<file path="src/rtl/adder_pkg.sv">
// Shared widths and FSM state encoding for the bit-serial button adder.
package adder_pkg;
    localparam int OPERAND_W = 4;
    localparam int RESULT_W  = 5;
    localparam int COUNT_W   = 3;

    typedef enum logic [1:0] {
        ENT_A = 2'd0,
        ENT_B = 2'd1,
        ADD   = 2'd2,
        DONE  = 2'd3
    } state_t;
endpackage

</file>
<file path="src/rtl/debounce.sv">
// Button conditioner: 2-FF synchronizer, stability counter, and a one-cycle
// pulse on each rising edge of the accepted (debounced) level.
module debounce #(
    parameter int DEBOUNCE_CYCLES = 12000
) (
    input  logic clk_i,
    input  logic rst_i,
    input  logic btn_i,
    output logic press_o
);
    localparam int CW = $clog2(DEBOUNCE_CYCLES + 1);
    localparam logic [CW-1:0] CNT_MAX = CW'(DEBOUNCE_CYCLES - 1);

    logic          sync1_q, sync2_q;
    logic          level_q, level_d;
    logic          press_q, press_d;
    logic [CW-1:0] cnt_q, cnt_d;

    // Any cycle where the synchronized input agrees with the level restarts the count.
    always_comb begin
        level_d = level_q;
        cnt_d   = '0;
        if (sync2_q != level_q) begin
            if (cnt_q == CNT_MAX) begin
                level_d = sync2_q;
            end else begin
                cnt_d = cnt_q + 1'b1;
            end
        end
        press_d = level_d & ~level_q;
    end

    always_ff @(posedge clk_i) begin
        if (rst_i) begin
            sync1_q <= 1'b0;
            sync2_q <= 1'b0;
            level_q <= 1'b0;
            cnt_q   <= '0;
            press_q <= 1'b0;
        end else begin
            sync1_q <= btn_i;
            sync2_q <= sync1_q;
            level_q <= level_d;
            cnt_q   <= cnt_d;
            press_q <= press_d;
        end
    end

    assign press_o = press_q;
endmodule

</file>
<file path="src/rtl/serial_add_seq.sv">
// Two-button entry of two 4-bit operands (MSB first), bit-serial addition
// through one shared full-adder cell, and a registered LED display.
module serial_add_seq
    import adder_pkg::*;
#(
    parameter int DEBOUNCE_CYCLES = 12000
) (
    input  logic CLK,
    input  logic RST,
    input  logic PMOD1,
    input  logic PMOD2,
    output logic LED1,
    output logic LED2,
    output logic LED3,
    output logic LED4,
    output logic LED5
);
    logic press0, press1;

    debounce #(.DEBOUNCE_CYCLES(DEBOUNCE_CYCLES)) u_db_pmod1 (
        .clk_i   (CLK),
        .rst_i   (RST),
        .btn_i   (PMOD1),
        .press_o (press0)
    );

    debounce #(.DEBOUNCE_CYCLES(DEBOUNCE_CYCLES)) u_db_pmod2 (
        .clk_i   (CLK),
        .rst_i   (RST),
        .btn_i   (PMOD2),
        .press_o (press1)
    );

    // Simultaneous pulses on both buttons are ambiguous and discarded.
    logic bit_vld, bit_val;
    assign bit_vld = press0 ^ press1;
    assign bit_val = press1;

    state_t                 state_q, state_d;
    logic [COUNT_W-1:0]     cnt_q, cnt_d;
    logic [OPERAND_W-1:0]   a_q, a_d, b_q, b_d;
    logic [RESULT_W-1:0]    s_q, s_d;
    logic                   c_q, c_d;
    logic [RESULT_W-1:0]    led_q, led_d;

    logic [1:0] k;
    logic       fa_a, fa_b, fa_sum, fa_cout;

    assign k       = cnt_q[1:0];
    assign fa_a    = a_q[k];
    assign fa_b    = b_q[k];
    assign fa_sum  = fa_a ^ fa_b ^ c_q;
    assign fa_cout = (fa_a & fa_b) | (fa_a & c_q) | (fa_b & c_q);

    always_comb begin
        state_d = state_q;
        cnt_d   = cnt_q;
        a_d     = a_q;
        b_d     = b_q;
        s_d     = s_q;
        c_d     = c_q;
        led_d   = '0;

        case (state_q)
            ENT_A: begin
                if (bit_vld) begin
                    a_d = {a_q[OPERAND_W-2:0], bit_val};
                    if (cnt_q == 3'd3) begin
                        state_d = ENT_B;
                        cnt_d   = '0;
                    end else begin
                        cnt_d = cnt_q + 1'b1;
                    end
                end
            end
            ENT_B: begin
                if (bit_vld) begin
                    b_d = {b_q[OPERAND_W-2:0], bit_val};
                    if (cnt_q == 3'd3) begin
                        state_d = ADD;
                        cnt_d   = '0;
                        c_d     = 1'b0;
                    end else begin
                        cnt_d = cnt_q + 1'b1;
                    end
                end
            end
            ADD: begin
                s_d[k] = fa_sum;
                c_d    = fa_cout;
                if (cnt_q == 3'd3) begin
                    s_d[OPERAND_W] = fa_cout;
                    state_d        = DONE;
                    cnt_d          = '0;
                end else begin
                    cnt_d = cnt_q + 1'b1;
                end
            end
            DONE: begin
                if (bit_vld) begin
                    state_d = ENT_A;
                    cnt_d   = '0;
                    a_d     = '0;
                    b_d     = '0;
                    s_d     = '0;
                    c_d     = 1'b0;
                end
            end
            default: state_d = ENT_A;
        endcase

        // Display follows the next state so the registered LEDs change with it.
        case (state_d)
            ENT_A:   led_d = {1'b0, a_d};
            ENT_B:   led_d = {1'b1, b_d};
            DONE:    led_d = s_d;
            default: led_d = '0;
        endcase
    end

    always_ff @(posedge CLK) begin
        if (RST) begin
            state_q <= ENT_A;
            cnt_q   <= '0;
            a_q     <= '0;
            b_q     <= '0;
            s_q     <= '0;
            c_q     <= 1'b0;
            led_q   <= '0;
        end else begin
            state_q <= state_d;
            cnt_q   <= cnt_d;
            a_q     <= a_d;
            b_q     <= b_d;
            s_q     <= s_d;
            c_q     <= c_d;
            led_q   <= led_d;
        end
    end

    assign {LED5, LED4, LED3, LED2, LED1} = led_q;
endmodule

</file>
<file path="config.mk">
export PLATFORM = ihp-sg13g2
export DESIGN_NAME = serial_add_seq
export DESIGN_NICKNAME = d
export VERILOG_FILES = /design/src/rtl/adder_pkg.sv /design/src/rtl/debounce.sv /design/src/rtl/serial_add_seq.sv
export SDC_FILE = /design/constraint.sdc
export NUM_CORES = 1
export LEC_CHECK = 0
export ABC_AREA = 1
export BUFFER_PORTS_ARGS = -buffer_cell sg13g2_buf_4
export CORE_ASPECT_RATIO = 0.6
export CORE_MARGIN = 22
export CORE_UTILIZATION = 35
export CTS_CLUSTER_DIAMETER = 40
export CTS_CLUSTER_SIZE = 5
export DETAILED_ROUTE_END_ITERATION = 6
export HOLD_SLACK_MARGIN = 0.15
export SYNTH_ARGS = -nofsm -noshare
export SYNTH_HDL_FRONTEND = slang
export SYNTH_SLANG_ARGS = --single-unit
</file>
<file path="constraint.sdc">
create_clock -name CLK -period 1 [get_ports CLK]
set_input_delay 0.1 -clock CLK [delete_from_list [all_inputs] [get_ports CLK]]
set_output_delay 0.1 -clock CLK [all_outputs]
set_load 0.005 [all_outputs]
</file>
# After elaboration in Yosys (flattened, before gate mapping)
# Index checks and enable logic that the tools add are counted.
# W data, S select, Z words.
[classes]
add_sub_neg = 3
magnitude_cmp = 3
eq_ne = 14
muxes = 36
bitwise_logic = 14
n_reduce_logical = 9
[ops]
columns = ["cell", "n"]
rows = [
  ["$add A14 B1 Y14 const B", 2],
  ["$eq A14 B14 Y1 const B", 2],
  ["$mux W4", 4],
  ["$pmux W4 S2", 2],
  ["$pmux W5 S3", 1],
  ["$mux W2", 6],
  ["$mux W1", 11],
  ["$pmux W5 S2", 1],
  ["$mux W3", 3],
  ["$pmux W3 S3", 1],
  ["$pmux W2 S4", 1],
  ["$eq A2 B2 Y1 const B", 3],
  ["$ne A2 B2 Y1 const B", 3],
  ["$reduce_or A3 Y1", 2],
  ["$and A1 B1 Y1", 5],
  ["$bwmux W5", 1],
  ["$mux W5", 1],
  ["$bmux W1 S2", 2],
  ["$eq A2 B1 Y1 const B", 2],
  ["$logic_not A2 Y1", 2],
  ["$lt A2 B4 Y1 const B", 1],
  ["$not A1 Y1", 4],
  ["$reduce_and A4 Y1", 1],
  ["$add A3 B1 Y3 const B", 1],
  ["other kinds (13)", 17],
]
[totals]
register_bits = 60
inputBits = 4
out_inout_bits = 5
wordCells = 96

# Depth between registers and ports, before layout
# Gate-level depths: netlist (run 1).
[depth]
ltp_word = 8
mapped_depth = 14
depth_no_buf = 13

# Modules after synthesis
# Synthesis (run 1) repeated with hierarchy kept, for this count alone.
[hier_totals]
hier_cells = 360
area_unflattened_um2 = 5372.0
[by_module_without_submodules]
columns = ["module", "instances", "cells_each", "area_each_um2", "seq_area_each_um2"]
rows = [
  ["debounce", 2, 89, 1462.4, 881.8],
  ["serial_add_seq", 1, 182, 2447.2, 1175.7],
]

# Least setup slack after synthesis (run 1)
# OpenSTA, ideal clock, no wires.
[synth_path]
kind = "register -> register"
from = "register u_db_pmod1.cnt_q[0]"
to = "register u_db_pmod1.cnt_q[13]"
setup_ns = 0.118
t_arrival_ns = 1.002
t_required_ns = 0.882
setup_slack_ns = -0.120
path_stages_with_launch = 14
path_buffers = 0
period_less_slack_ns = 1.120
cell_sequence = "dfrbpq_1 > nand2_2 > inv_2 > nand2_2 > nor2b_2 > nand2_2 > nor2_2 > nand2_2 > nor3_2 > nand2_2 > nor2_2 > nand3_1 > nand2_1 > nor2_1"
[synth_via]
elab_chain_cells = 2
elab_cells_between_ends = 3
classes_between = "add/sub (1); eq/ne (1); reduce/logical (1)"
[synth_rtl]
columns = ["item", "line_no", "source"]
rows = [
  ["start, declared", "debounce.sv:17", "logic [CW-1:0] cnt_q, cnt_d;"],
  ["start signal, assigned", "debounce.sv:44", "cnt_q <= cnt_d;"],
  ["parallel branches: the longest is 2 deep, another holds $add A14 B1 Y14", "-", ""],
]
# Several ways; the timed one is not identified.
# A chain may end at the register's enable or synchronous reset.

# Worst setup path in the final report (run 1)
[layout_path]
from = "register u_db_pmod2.cnt_q[1]"
to = "register u_db_pmod2.cnt_q[13]"
[layout_via]
elab_chain_cells = 2
elab_cells_between_ends = 3
classes_between = "add/sub (1); eq/ne (1); reduce/logical (1)"
[layout_rtl]
columns = ["item", "line_no"]
rows = [
  ["start, declared", "debounce.sv:17"],
  ["start signal, assigned", "debounce.sv:44"],
  ["parallel branches: the longest is 2 deep, another holds $add A14 B1 Y14", "-"],
]
# Several ways; the timed one is not identified.

==> impl_results.md, run 1 <==
* Root Driver: buf_8
* Routed wl Metal3 at 4840 µm
* H-tree levels at 4
* Die area at 28800 µm²
* Nature of the critical path endpoint: flip-flop
* Via density per instance at 4.89
* Critical path type: flip-flop to flip-flop
* Final Cycle Share at 1.22
* Critical Path Source Type: flip-flop
* Metal4 routed WL at 238 µm
* Num rows at 25
* Peak supply drop at 20.3 mV
* Core ar. at 15200 µm²
* Required @ worst endpoint at 1180 ps
* GPL Wtd Cong at 0.498
* Hold Vio Cnt, Final at 0
* First-pass GRT wire length at 16800 µm
* Slowest stage delay, CP at 190 ps
* Final setup violation count at 44
* Max Buffers Root-to-Sink at 2
* Placed wire-length estimate at 7360 µm
* Die Span Y at 140 µm
* Dominant cell type by area after synthesis: dfrbpq_1
* GR Overflow Total at 0
* Largest net degree at the start of global routing at 17
* Clock buffer count from CTS at 17
* Tap Cells at 0
* Via Count at 2976
* Die W at 205 µm
* Max Cap Violations at 0
* Starting DRT DRC Count at 142
* Max-slew violations at 0
* Port bufs at 8
* First-pass detailed-route iteration total at 4
* Worst slew pin tran at 205 ps
* Share of cells above drive strength 1 at 0.263
* Initial cell density of the core at 0.358
* Final worst slack at -223 ps
* Status: finished with violations
* Residual DRC at 0
* # clock sinks at 60
* Fmax at 817 MHz
* Top Family by Delay on Critical Path: simple AND/OR/NAND/NOR gates
* Number of antenna diodes at 0
* Minimum clock period at 1220 ps
* Worst-path fanout max at 3
* Rel. slew slack at 0.918
* Static leakage at 0.477 µW
* I/O pins at 9
* Clk pin slew, worst setup/hold paths at 30 ps
* Worst EP arrival at 1410 ps
* Metal2 wire length at 5590 µm
* Final wirelength at 10700 µm
* Placed cell areas at 6750 µm²
* TritonCTS clock tree: built
* Fillcell total at 853
* DR top layer: Metal4
* Worst path slowest cell: dfrbpq_2
* Ranking of synthesized cells by area: dfrbpq_1 54%, nor2_1 9.9%, nand2_1 6.0%, inv_1 5.3%, nor3_1 4.8%
* Synth-to-Final Area Change at 53.8%
* Syn Std Cell Area at 5430 µm²
* Layout Skew at 10.4 ps
* Max-fanout violation count at 1
* CP Buf/Inv Count at 1
* Initial antenna violation count at 0
* # nets final at 600
* Gate Count Post-Synth at 366
* Worst-path cell chain: nand2_2, inv_2, nand2_2, nor2b_2, nand2_2, nor3_2, nand2_2, nor2_2, nand2_2, nor2_2, nand3_1, nand2_2, nor2_2
* WL/cell at 17.5 µm
* Clock Latency Late Sink at 300 ps
* Final instance area at 8350 µm²
* Share of the synthesized area in the top cell type at 0.541
* YS warnings at 1
* Pwr per Cell Area at 829 nW/µm²
* Antenna-violating nets left at 0
* Number of library cell types mapped by synthesis at 26
* Most Frequent Cell on Critical Path: nand2_2
* Worst Hold Class: flip-flop to flip-flop
* Register area share after synthesis at 0.541
* Gr usage total at 0.0509
* Syn_area_per_cell at 14.8 µm²
* Number of synthesized register bits at 60
* RSZ-0062 raised after global routing: yes
* Vias in the first global route at 3046
* Failing checks: max-fanout violations, negative setup slack
* Setup TNS at -4400 ps
-- report_power, final --
part	switching (µW)	total, µW	internal, µW
clock	938	3450	2510
sequential	5.01	3280	3270
combinational	110	191	80.6
-- layer usage --
| layer | global-route usage | up-vias |
|---|---|---|
| Metal1 | - | 1619 |
| Metal2 | 0.116 | 1301 |
| Metal3 | 0.0900 | 56 |
| Metal4 | 0 | 0 |
| Metal5 | 0 | - |
-- sequential cells by signal (all words and copies together) (netlist names), 2 cells and up --
signal,count
led_q,5
u_db_pmod2.cnt_q,14
state_q,2
s_q,5
a_q,4
cnt_q,3
b_q,4
u_db_pmod1.cnt_q,14
-- what timing repair did --
action | CTS | global route
setup endpoints to repair | 50 | 55
setup buffers | 36 | 58
pin swaps | 20 | 24
hold endpoints to repair | 8 | 0
hold buffers | 5 | 0
resized for setup | 28 | 62
-- metrics by stage --
| step | power [µW] | std cells | hold WS [ps] | utilization | worst slack, ps |
|---|---|---|---|---|---|
| floorplan | 3380 | 425 | 190 | - | -111 |
| global placement | 3450 | 531 | 250 | 0.445 | -249 |
| detailed placement | 3450 | 531 | 249 | 0.445 | -258 |
| CTS | 6940 | 595 | 257 | 0.527 | -173 |
| global route | 7100 | 608 | 260 | 0.551 | -339 |
| finish | 6920 | 608 | 256 | 0.551 | -223 |
-- cell type report --
cell class	count	area (µm²)	share of cell area
Timing Repair Buffer	158	1390	0.166
Tie cell	60	435	0.0522
Sequential cell	60	2960	0.354
Multi-Input combinational cell	243	2390	0.286
Clock buffer	27	822	0.0984
Inverter	56	337	0.0404
Clock inverter	4	21.8	0.00261
-- cells by family (layout without fill, tap and decap cells) --
kind of cell / after synthesis / in the layout / synth area share
simple gates: 205 / 205 / 0.316
buf+inv: 62 / 245 / 0.0715
flops: 60 / 60 / 0.541
compound gates: 37 / 37 / 0.0674
other cells: 1 / 60 / 0.00134
xor+xnor: 1 / 1 / 0.00267
-- synthesized netlist by cell type (all sizes together) --
cell type	instances
nand3	19
and3	1
buf	6
nand4	3
tiehi	1
a22oi	9
xnor2	1
nand2b	2
dfrbpq	60
and2	2
nor2	80
a21o	1
o21ai	10
a21oi	17
nand2	55
inv	56
nor2b	11
nor3	32
-- cell usage in the layout (no fill, tap or decap), drive strengths merged --
cell / instances
o21ai: 10
a21oi: 17
and3: 1
dlygate4sd3: 5
and2: 2
xnor2: 1
tiehi: 60
dfrbpq: 60
buf: 180
nor2: 80
nor3: 32
nor2b: 11
inv: 60
nand4: 3
nand2b: 2
nand3: 19
nand2: 55
a22oi: 9
a21o: 1
-- final timing paths --
path         slack, ps                    to                start  cells past startpoint
max               -220  u_db_pmod2.cnt_q[13]  u_db_pmod2.cnt_q[1]                     13
min                260    u_db_pmod1.sync2_q   u_db_pmod1.sync1_q                      1
max reg2reg       -220  u_db_pmod2.cnt_q[13]  u_db_pmod2.cnt_q[1]                     13
min reg2reg        260    u_db_pmod1.sync2_q   u_db_pmod1.sync1_q                      1
Note: power is estimated with default switching activity, not from simulation.
==> run 2, diff against run 1 <==
--- a/config.mk
+++ b/config.mk
@@ -9,11 +9,13 @@
 export BUFFER_PORTS_ARGS = -buffer_cell sg13g2_buf_4
 export CORE_ASPECT_RATIO = 0.6
 export CORE_MARGIN = 22
-export CORE_UTILIZATION = 35
+export CORE_UTILIZATION = 52
 export CTS_CLUSTER_DIAMETER = 40
 export CTS_CLUSTER_SIZE = 5
 export DETAILED_ROUTE_END_ITERATION = 6
 export HOLD_SLACK_MARGIN = 0.15
+export PLACE_DENSITY = 0.74
+export SLEW_MARGIN = 10
 export SYNTH_ARGS = -nofsm -noshare
 export SYNTH_HDL_FRONTEND = slang
 export SYNTH_SLANG_ARGS = --single-unit
==> impl_results.md, run 2 (synthesis results as in run 1) <==
* Number of antenna diodes at 0 (unchanged)
* Max Buffers Root-to-Sink at 2 (unchanged)
* Initial antenna violation count at 0 (unchanged)
* Clk pin slew, worst setup/hold paths at 40 ps (about the same)
* Placed cells at 527 (-0.75%)
* Worst slew pin tran at 223 ps (+18.3 ps)
* Critical Path Source Type: flip-flop
* Minimum clock period at 1320 ps (+98.4 ps)
* Final worst slack at -322 ps (-98.4 ps)
* # nets final at 592 (-1.3%)
* Nature of the critical path endpoint: flip-flop
* H-tree levels at 4 (unchanged)
* Clock Latency Late Sink at 330 ps (+30 ps)
* Clock buffer count from CTS at 17 (unchanged)
* Worst-path fanout max at 7 (+4)
* Die W at 176 µm (-14%)
* # clock sinks at 60 (unchanged)
* Failing checks: max-fanout violations, negative setup slack
* Fmax at 757 MHz (-7.4%)
* Initial cell density of the core at 0.546 (+0.188)
* GR Overflow Total at 0 (unchanged)
* Hold_ws at 224 ps (-32.0 ps)
* Port bufs at 8 (unchanged)
* Layout Cells excl Fill at 601 (-1.2%)
* Tap Cells at 0 (unchanged)
* Regs by FF count: u_db_pmod1.cnt_q: 14 flops, u_db_pmod2.cnt_q: 14 flops
* Hold Vio Cnt, Final at 0 (unchanged)
* Via density per instance at 5.20 (+6.2%)
* GPL Wtd Cong at 0.514 (+3.1%)
* Max-slew violations at 0 (unchanged)
* Rel. slew slack at 0.911 (-0.00731)
* Starting DRT DRC Count at 190 (+34%)
* Static leakage at 0.179 µW (-62%)
* Worst Hold Class: input port to flip-flop
* WL/cell at 20.2 µm (+15%)
* Die Span Y at 123 µm (-12%)
* Final Power at 5570 µW (-19%)
* Die area at 21700 µm² (-25%)
* Final Cycle Share at 1.32 (+0.0984)
* Largest net degree at the start of global routing at 17 (unchanged)
* Synth-to-Final Area Change at 48.7%
* Core ar. at 9940 µm² (-34%)
* Status: finished with violations
* Worst EP arrival at 1520 ps (+110 ps)
* Vias in the first global route at 3192 (+4.8%)
* Max Cap Violations at 0 (unchanged)
* Via Count at 3124 (+5.0%)
* Root Driver: buf_4
* Commonest non-fill, non-tap cell in the layout: buf_1
* Antenna-violating nets left at 0 (unchanged)
* TritonCTS clock tree: built
* Max-fanout violation count at 1 (unchanged)
* Dpl ws at -269 ps (-10.7 ps)
* First-pass detailed-route iteration total at 4 (unchanged)
* Pwr per Cell Area at 690 nW/µm² (-17%)
* I/O pins at 9 (unchanged)
* Placed wire-length estimate at 7610 µm (+3.4%)
* Residual DRC at 0 (unchanged)
* Most frequent cells in the layout: 119 x buf_1, 60 x tiehi, 52 x dfrbpq_1
* RSZ-0062 raised after global routing: yes
* First-pass GRT wire length at 18900 µm (+13%)
* Num rows at 20 (-20%)
* Layout Skew at 7.40 ps (-3.01 ps)
* Peak supply drop at 6.15 mV (-70%)
* Share of cells above drive strength 1 at 0.304 (+0.0413)
* Required @ worst endpoint at 1200 ps (+20 ps)
* Gr usage total at 0.0757 (+0.0249)
* Critical path type: flip-flop to flip-flop
* Final wirelength at 12200 µm (+14%)
* Final setup violation count at 47 (+6.8%)
-- run 2: cell count changes in the layout (fill, tap and decap cells not counted), moves of 4 or more --
cell / delta
nand2_2: +6
inv_1: -7
a21oi_1: -5
buf_8: +15
buf_16: -16
dlygate4sd3_1: +4
a21oi_2: +5
inv_2: +6
nor2_1: -4
nand2_1: -6
buf_1: -10
nor2_2: +4
-- run 2: report_power, final --
| part | switching (µW) | internal [µW] |
|---|---|---|
| clock | 769 | 1340 |
| sequential | 6.24 | 3270 |
| combinational | 119 | 73.2 |
| total | 895 | 4680 |
-- run 2: cell type report --
type                            instances  area (µm²)
Clock buffer                           28         472
Clock inverter                          4        21.8
Fill cell                             366        1870
Inverter                               56         354
Multi-Input combinational cell        243        2470
Sequential cell                        60        2950
Tie cell                               60         435
Timing Repair Buffer                  150        1370
-- run 2: final timing paths --
path	endpoint	depth (start not counted)	start	slack (ps)
setup / recovery	led_q[2]	11	cnt_q[1]	-320
hold / removal	a_q[3]	4	RST	220
setup reg to reg	led_q[2]	11	cnt_q[1]	-320
hold reg to reg	u_db_pmod2.press_o	1	u_db_pmod2.level_q	290
-- run 2: stage by stage --
step / cell area (µm²) / utilization / setup TNS (ps)
floorplan: 5930 / - / -759
global route: 8080 / 0.812 / -10160
detailed placement: 6710 / 0.675 / -5390
global placement: 6710 / 0.675 / -3730
CTS: 7930 / 0.798 / -4750
finish: 8080 / 0.812 / -6320
-- run 2: worst max-delay path, cell delays in order (launching register included) --
cell      delay (ps)
dfrbpq_2         200
buf_8             90
nand2_2           90
nor2_2           140
o21ai_1          150
a21oi_2          140
inv_2             50
nor2_2            70
inv_2             70
nor2_2            70
nor2_2            40
a21oi_2           70
-- run 2: per-layer routing --
layer   GRT usage  vias to the layer above  routed length, µm
Metal1          -                     1607                  -
Metal2      0.187                     1379               6270
Metal3      0.120                      132               5060
Metal4    0.00311                        6                728
Metal5          0                        -                 94
-- run 2: what timing repair did --
action	in CTS	in global routing
gates resized for setup	61	54
hold buffers	10	0
setup endpoints to repair	48	55
endpoints found under the hold margin	13	0
setup buffers	69	20
pin swaps	25	39
==> run 3, diff against run 2 <==
--- a/config.mk
+++ b/config.mk
@@ -9,12 +9,12 @@
 export BUFFER_PORTS_ARGS = -buffer_cell sg13g2_buf_4
 export CORE_ASPECT_RATIO = 0.6
 export CORE_MARGIN = 22
-export CORE_UTILIZATION = 52
+export CORE_UTILIZATION = 55
 export CTS_CLUSTER_DIAMETER = 40
 export CTS_CLUSTER_SIZE = 5
 export DETAILED_ROUTE_END_ITERATION = 6
 export HOLD_SLACK_MARGIN = 0.15
-export PLACE_DENSITY = 0.74
+export PLACE_DENSITY = 0.78
 export SLEW_MARGIN = 10
 export SYNTH_ARGS = -nofsm -noshare
 export SYNTH_HDL_FRONTEND = slang
==> impl_results.md, run 3 (synthesis results as in run 1) <==
* Port bufs at 8 (unchanged)
* Share of cells above drive strength 1 at 0.302 (-0.00267)
* First-pass detailed-route iteration total at 4 (unchanged)
* Pwr per Cell Area at 689 nW/µm² (-0.18%)
* Required @ worst endpoint at 1210 ps (about the same)
* Starting DRT DRC Count at 185 (-2.6%)
* Synth-to-Final Area Change at 48.5%
* Fmax at 786 MHz (+3.9%)
* Status: finished with violations
* Regs by FF count: u_db_pmod1.cnt_q: 14 flops, u_db_pmod2.cnt_q: 14 flops
* Hold_ws at 262 ps (+38.0 ps)
* Max-slew violations at 0 (unchanged)
* Final worst slack at -273 ps (+49.2 ps)
* Critical path type: flip-flop to flip-flop
* Num rows at 20 (unchanged)
* Worst Hold Class: flip-flop to flip-flop
* # nets final at 594 (+0.34%)
* Max Buffers Root-to-Sink at 2 (unchanged)
* Final setup violation count at 42 (-11%)
* Die area at 20800 µm² (-3.8%)
* Rel. slew slack at 0.903 (-0.00794)
* Clk network pwr share at 0.376 (-0.002)
* Clk pin slew, worst setup/hold paths at 30 ps (about the same)
* Commonest non-fill, non-tap cell in the layout: buf_1
* Hold Vio Cnt, Final at 0 (unchanged)
* Max Cap Violations at 0 (unchanged)
* H-tree levels at 4 (unchanged)
* Placed wire-length estimate at 7420 µm (-2.6%)
* Critical Path Source Type: flip-flop
* Tap Cells at 0 (unchanged)
* Die W at 172 µm (-2.1%)
* Most frequent cells in the layout: 122 x buf_1, 60 x tiehi, 51 x dfrbpq_1
* P_int at 4680 µW (about the same)
* Nature of the critical path endpoint: flip-flop
* RSZ-0062 raised after global routing: yes
* Clock Latency Late Sink at 330 ps (about the same)
* Minimum clock period at 1270 ps (-49.2 ps)
* Largest net degree at the start of global routing at 17 (unchanged)
* WL/cell at 19.3 µm (-4.7%)
* First-pass GRT wire length at 17700 µm (-6.1%)
* Die Span Y at 121 µm (-1.8%)
* Via density per instance at 5.17 (-0.52%)
* Worst-path fanout max at 4 (-3)
* Final Cycle Share at 1.27 (-0.0492)
* # clock sinks at 60 (unchanged)
* GPL Wtd Cong at 0.465 (-9.6%)
* Flop pwr share at 0.589 (+0.002)
* Antenna-violating nets left at 0 (unchanged)
* Initial cell density of the core at 0.560 (+0.0143)
* Clock buffer count from CTS at 17 (unchanged)
* Number of antenna diodes at 0 (unchanged)
* Root Driver: buf_4
* Peak supply drop at 15.5 mV (+150%)
* GR Overflow Total at 0 (unchanged)
* Core ar. at 9690 µm² (-2.6%)
* Residual DRC at 0 (unchanged)
* Gr usage total at 0.0757 (about the same)
* Static leakage at 0.164 µW (-8.4%)
* Placed cell areas at 6770 µm² (+0.95%)
* Worst slew pin tran at 243 ps (+19.9 ps)
* Failing checks: max-fanout violations, negative setup slack
* Vias in the first global route at 3059 (-4.2%)
* Layout Skew at 7.21 ps (-0.183 ps)
* Max-fanout violation count at 1 (unchanged)
* Final instance area at 8060 µm² (-0.16%)
* Logic pwr share at 0.034 (about the same)
* Worst EP arrival at 1490 ps (-30 ps)
* Final wirelength at 11600 µm (-4.4%)
* Switch share at 0.158 (-0.00269)
* Via Count at 3118 (-0.19%)
* P_sw at 877 µW (-2.0%)
* Initial antenna violation count at 0 (unchanged)
* TritonCTS clock tree: built
* I/O pins at 9 (unchanged)
## run 3: cell types whose count changed in the layout (fill, tap and decap cells not counted), moves of 2 or more
cell,previous run,this run
nor3_1,8,13
nor3_2,24,19
inv_2,21,14
nor2_1,44,40
inv_1,37,41
dlygate4sd3_1,9,5
nor2_2,36,40
buf_2,18,21
inv_8,0,2
buf_1,119,122
## run 3: power groups by stage
stage          logic (µW)  clock network, µW  registers, µW
2_1_floorplan        78.6                  0           3310
6_report              191               2090           3270
5_1_grt               209               2220           3270
4_1_cts               164               2120           3270
3_5_place_dp          136                  0           3300
3_3_place_gp          133                  0           3300
## run 3: cell type report
type / count / area (µm²)
clock buffers: 28 / 472
clock inverters: 4 / 21.8
fillers: 345 / 1630
inverters: 56 / 372
multi-input cells: 243 / 2450
flip-flops and latches: 60 / 2960
tie cells: 60 / 435
repair buffers: 152 / 1360
## run 3: layer usage
| metal | wire length, µm | vias up | global-route usage |
|---|---|---|---|
| Metal5 | 26 | - | 0 |
| Metal4 | 807 | 2 | 0.00340 |
| Metal3 | 4820 | 139 | 0.117 |
| Metal2 | 5960 | 1363 | 0.192 |
| Metal1 | - | 1614 | - |
## run 3: final timing paths
kind,start,end,slack [ps],cells after the start
max,cnt_q[0],s_q[4],-270,11
min,u_db_pmod1.sync1_q,u_db_pmod1.sync2_q,260,1
max reg2reg,cnt_q[0],s_q[4],-270,11
min reg2reg,u_db_pmod1.sync1_q,u_db_pmod1.sync2_q,260,1
## run 3: worst max-delay path, cell delays in order (launching register included)
cell,delay [ps]
dfrbpq_2,200
buf_2,100
nor2_2,100
nand2_2,70
o21ai_1,70
nor2_2,70
buf_1,70
nand2_1,40
nand3_1,130
o21ai_1,150
buf_1,100
and2_1,80
## run 3: per-stage QoR
stage	setup slack [ps]	util	TNS, ps	power [µW]	instances
after CTS	-199	0.803	-4340	5550	597
after floorplan	-111	-	-759	3380	425
after global routing	-349	0.832	-9370	5710	603
final	-273	0.832	-5640	5560	603
after global placement	-189	0.699	-2980	3440	535
after detailed placement	-276	0.699	-4590	3440	535
## run 3: repair_timing
action | in CTS | in global routing
hold buffers | 5 | 0
gates resized for setup | 53 | 66
endpoints found under the hold margin | 12 | 0
pin swaps | 25 | 38
setup buffers | 31 | 18
setup endpoints to repair | 46 | 53
gates cloned | 0 | 0
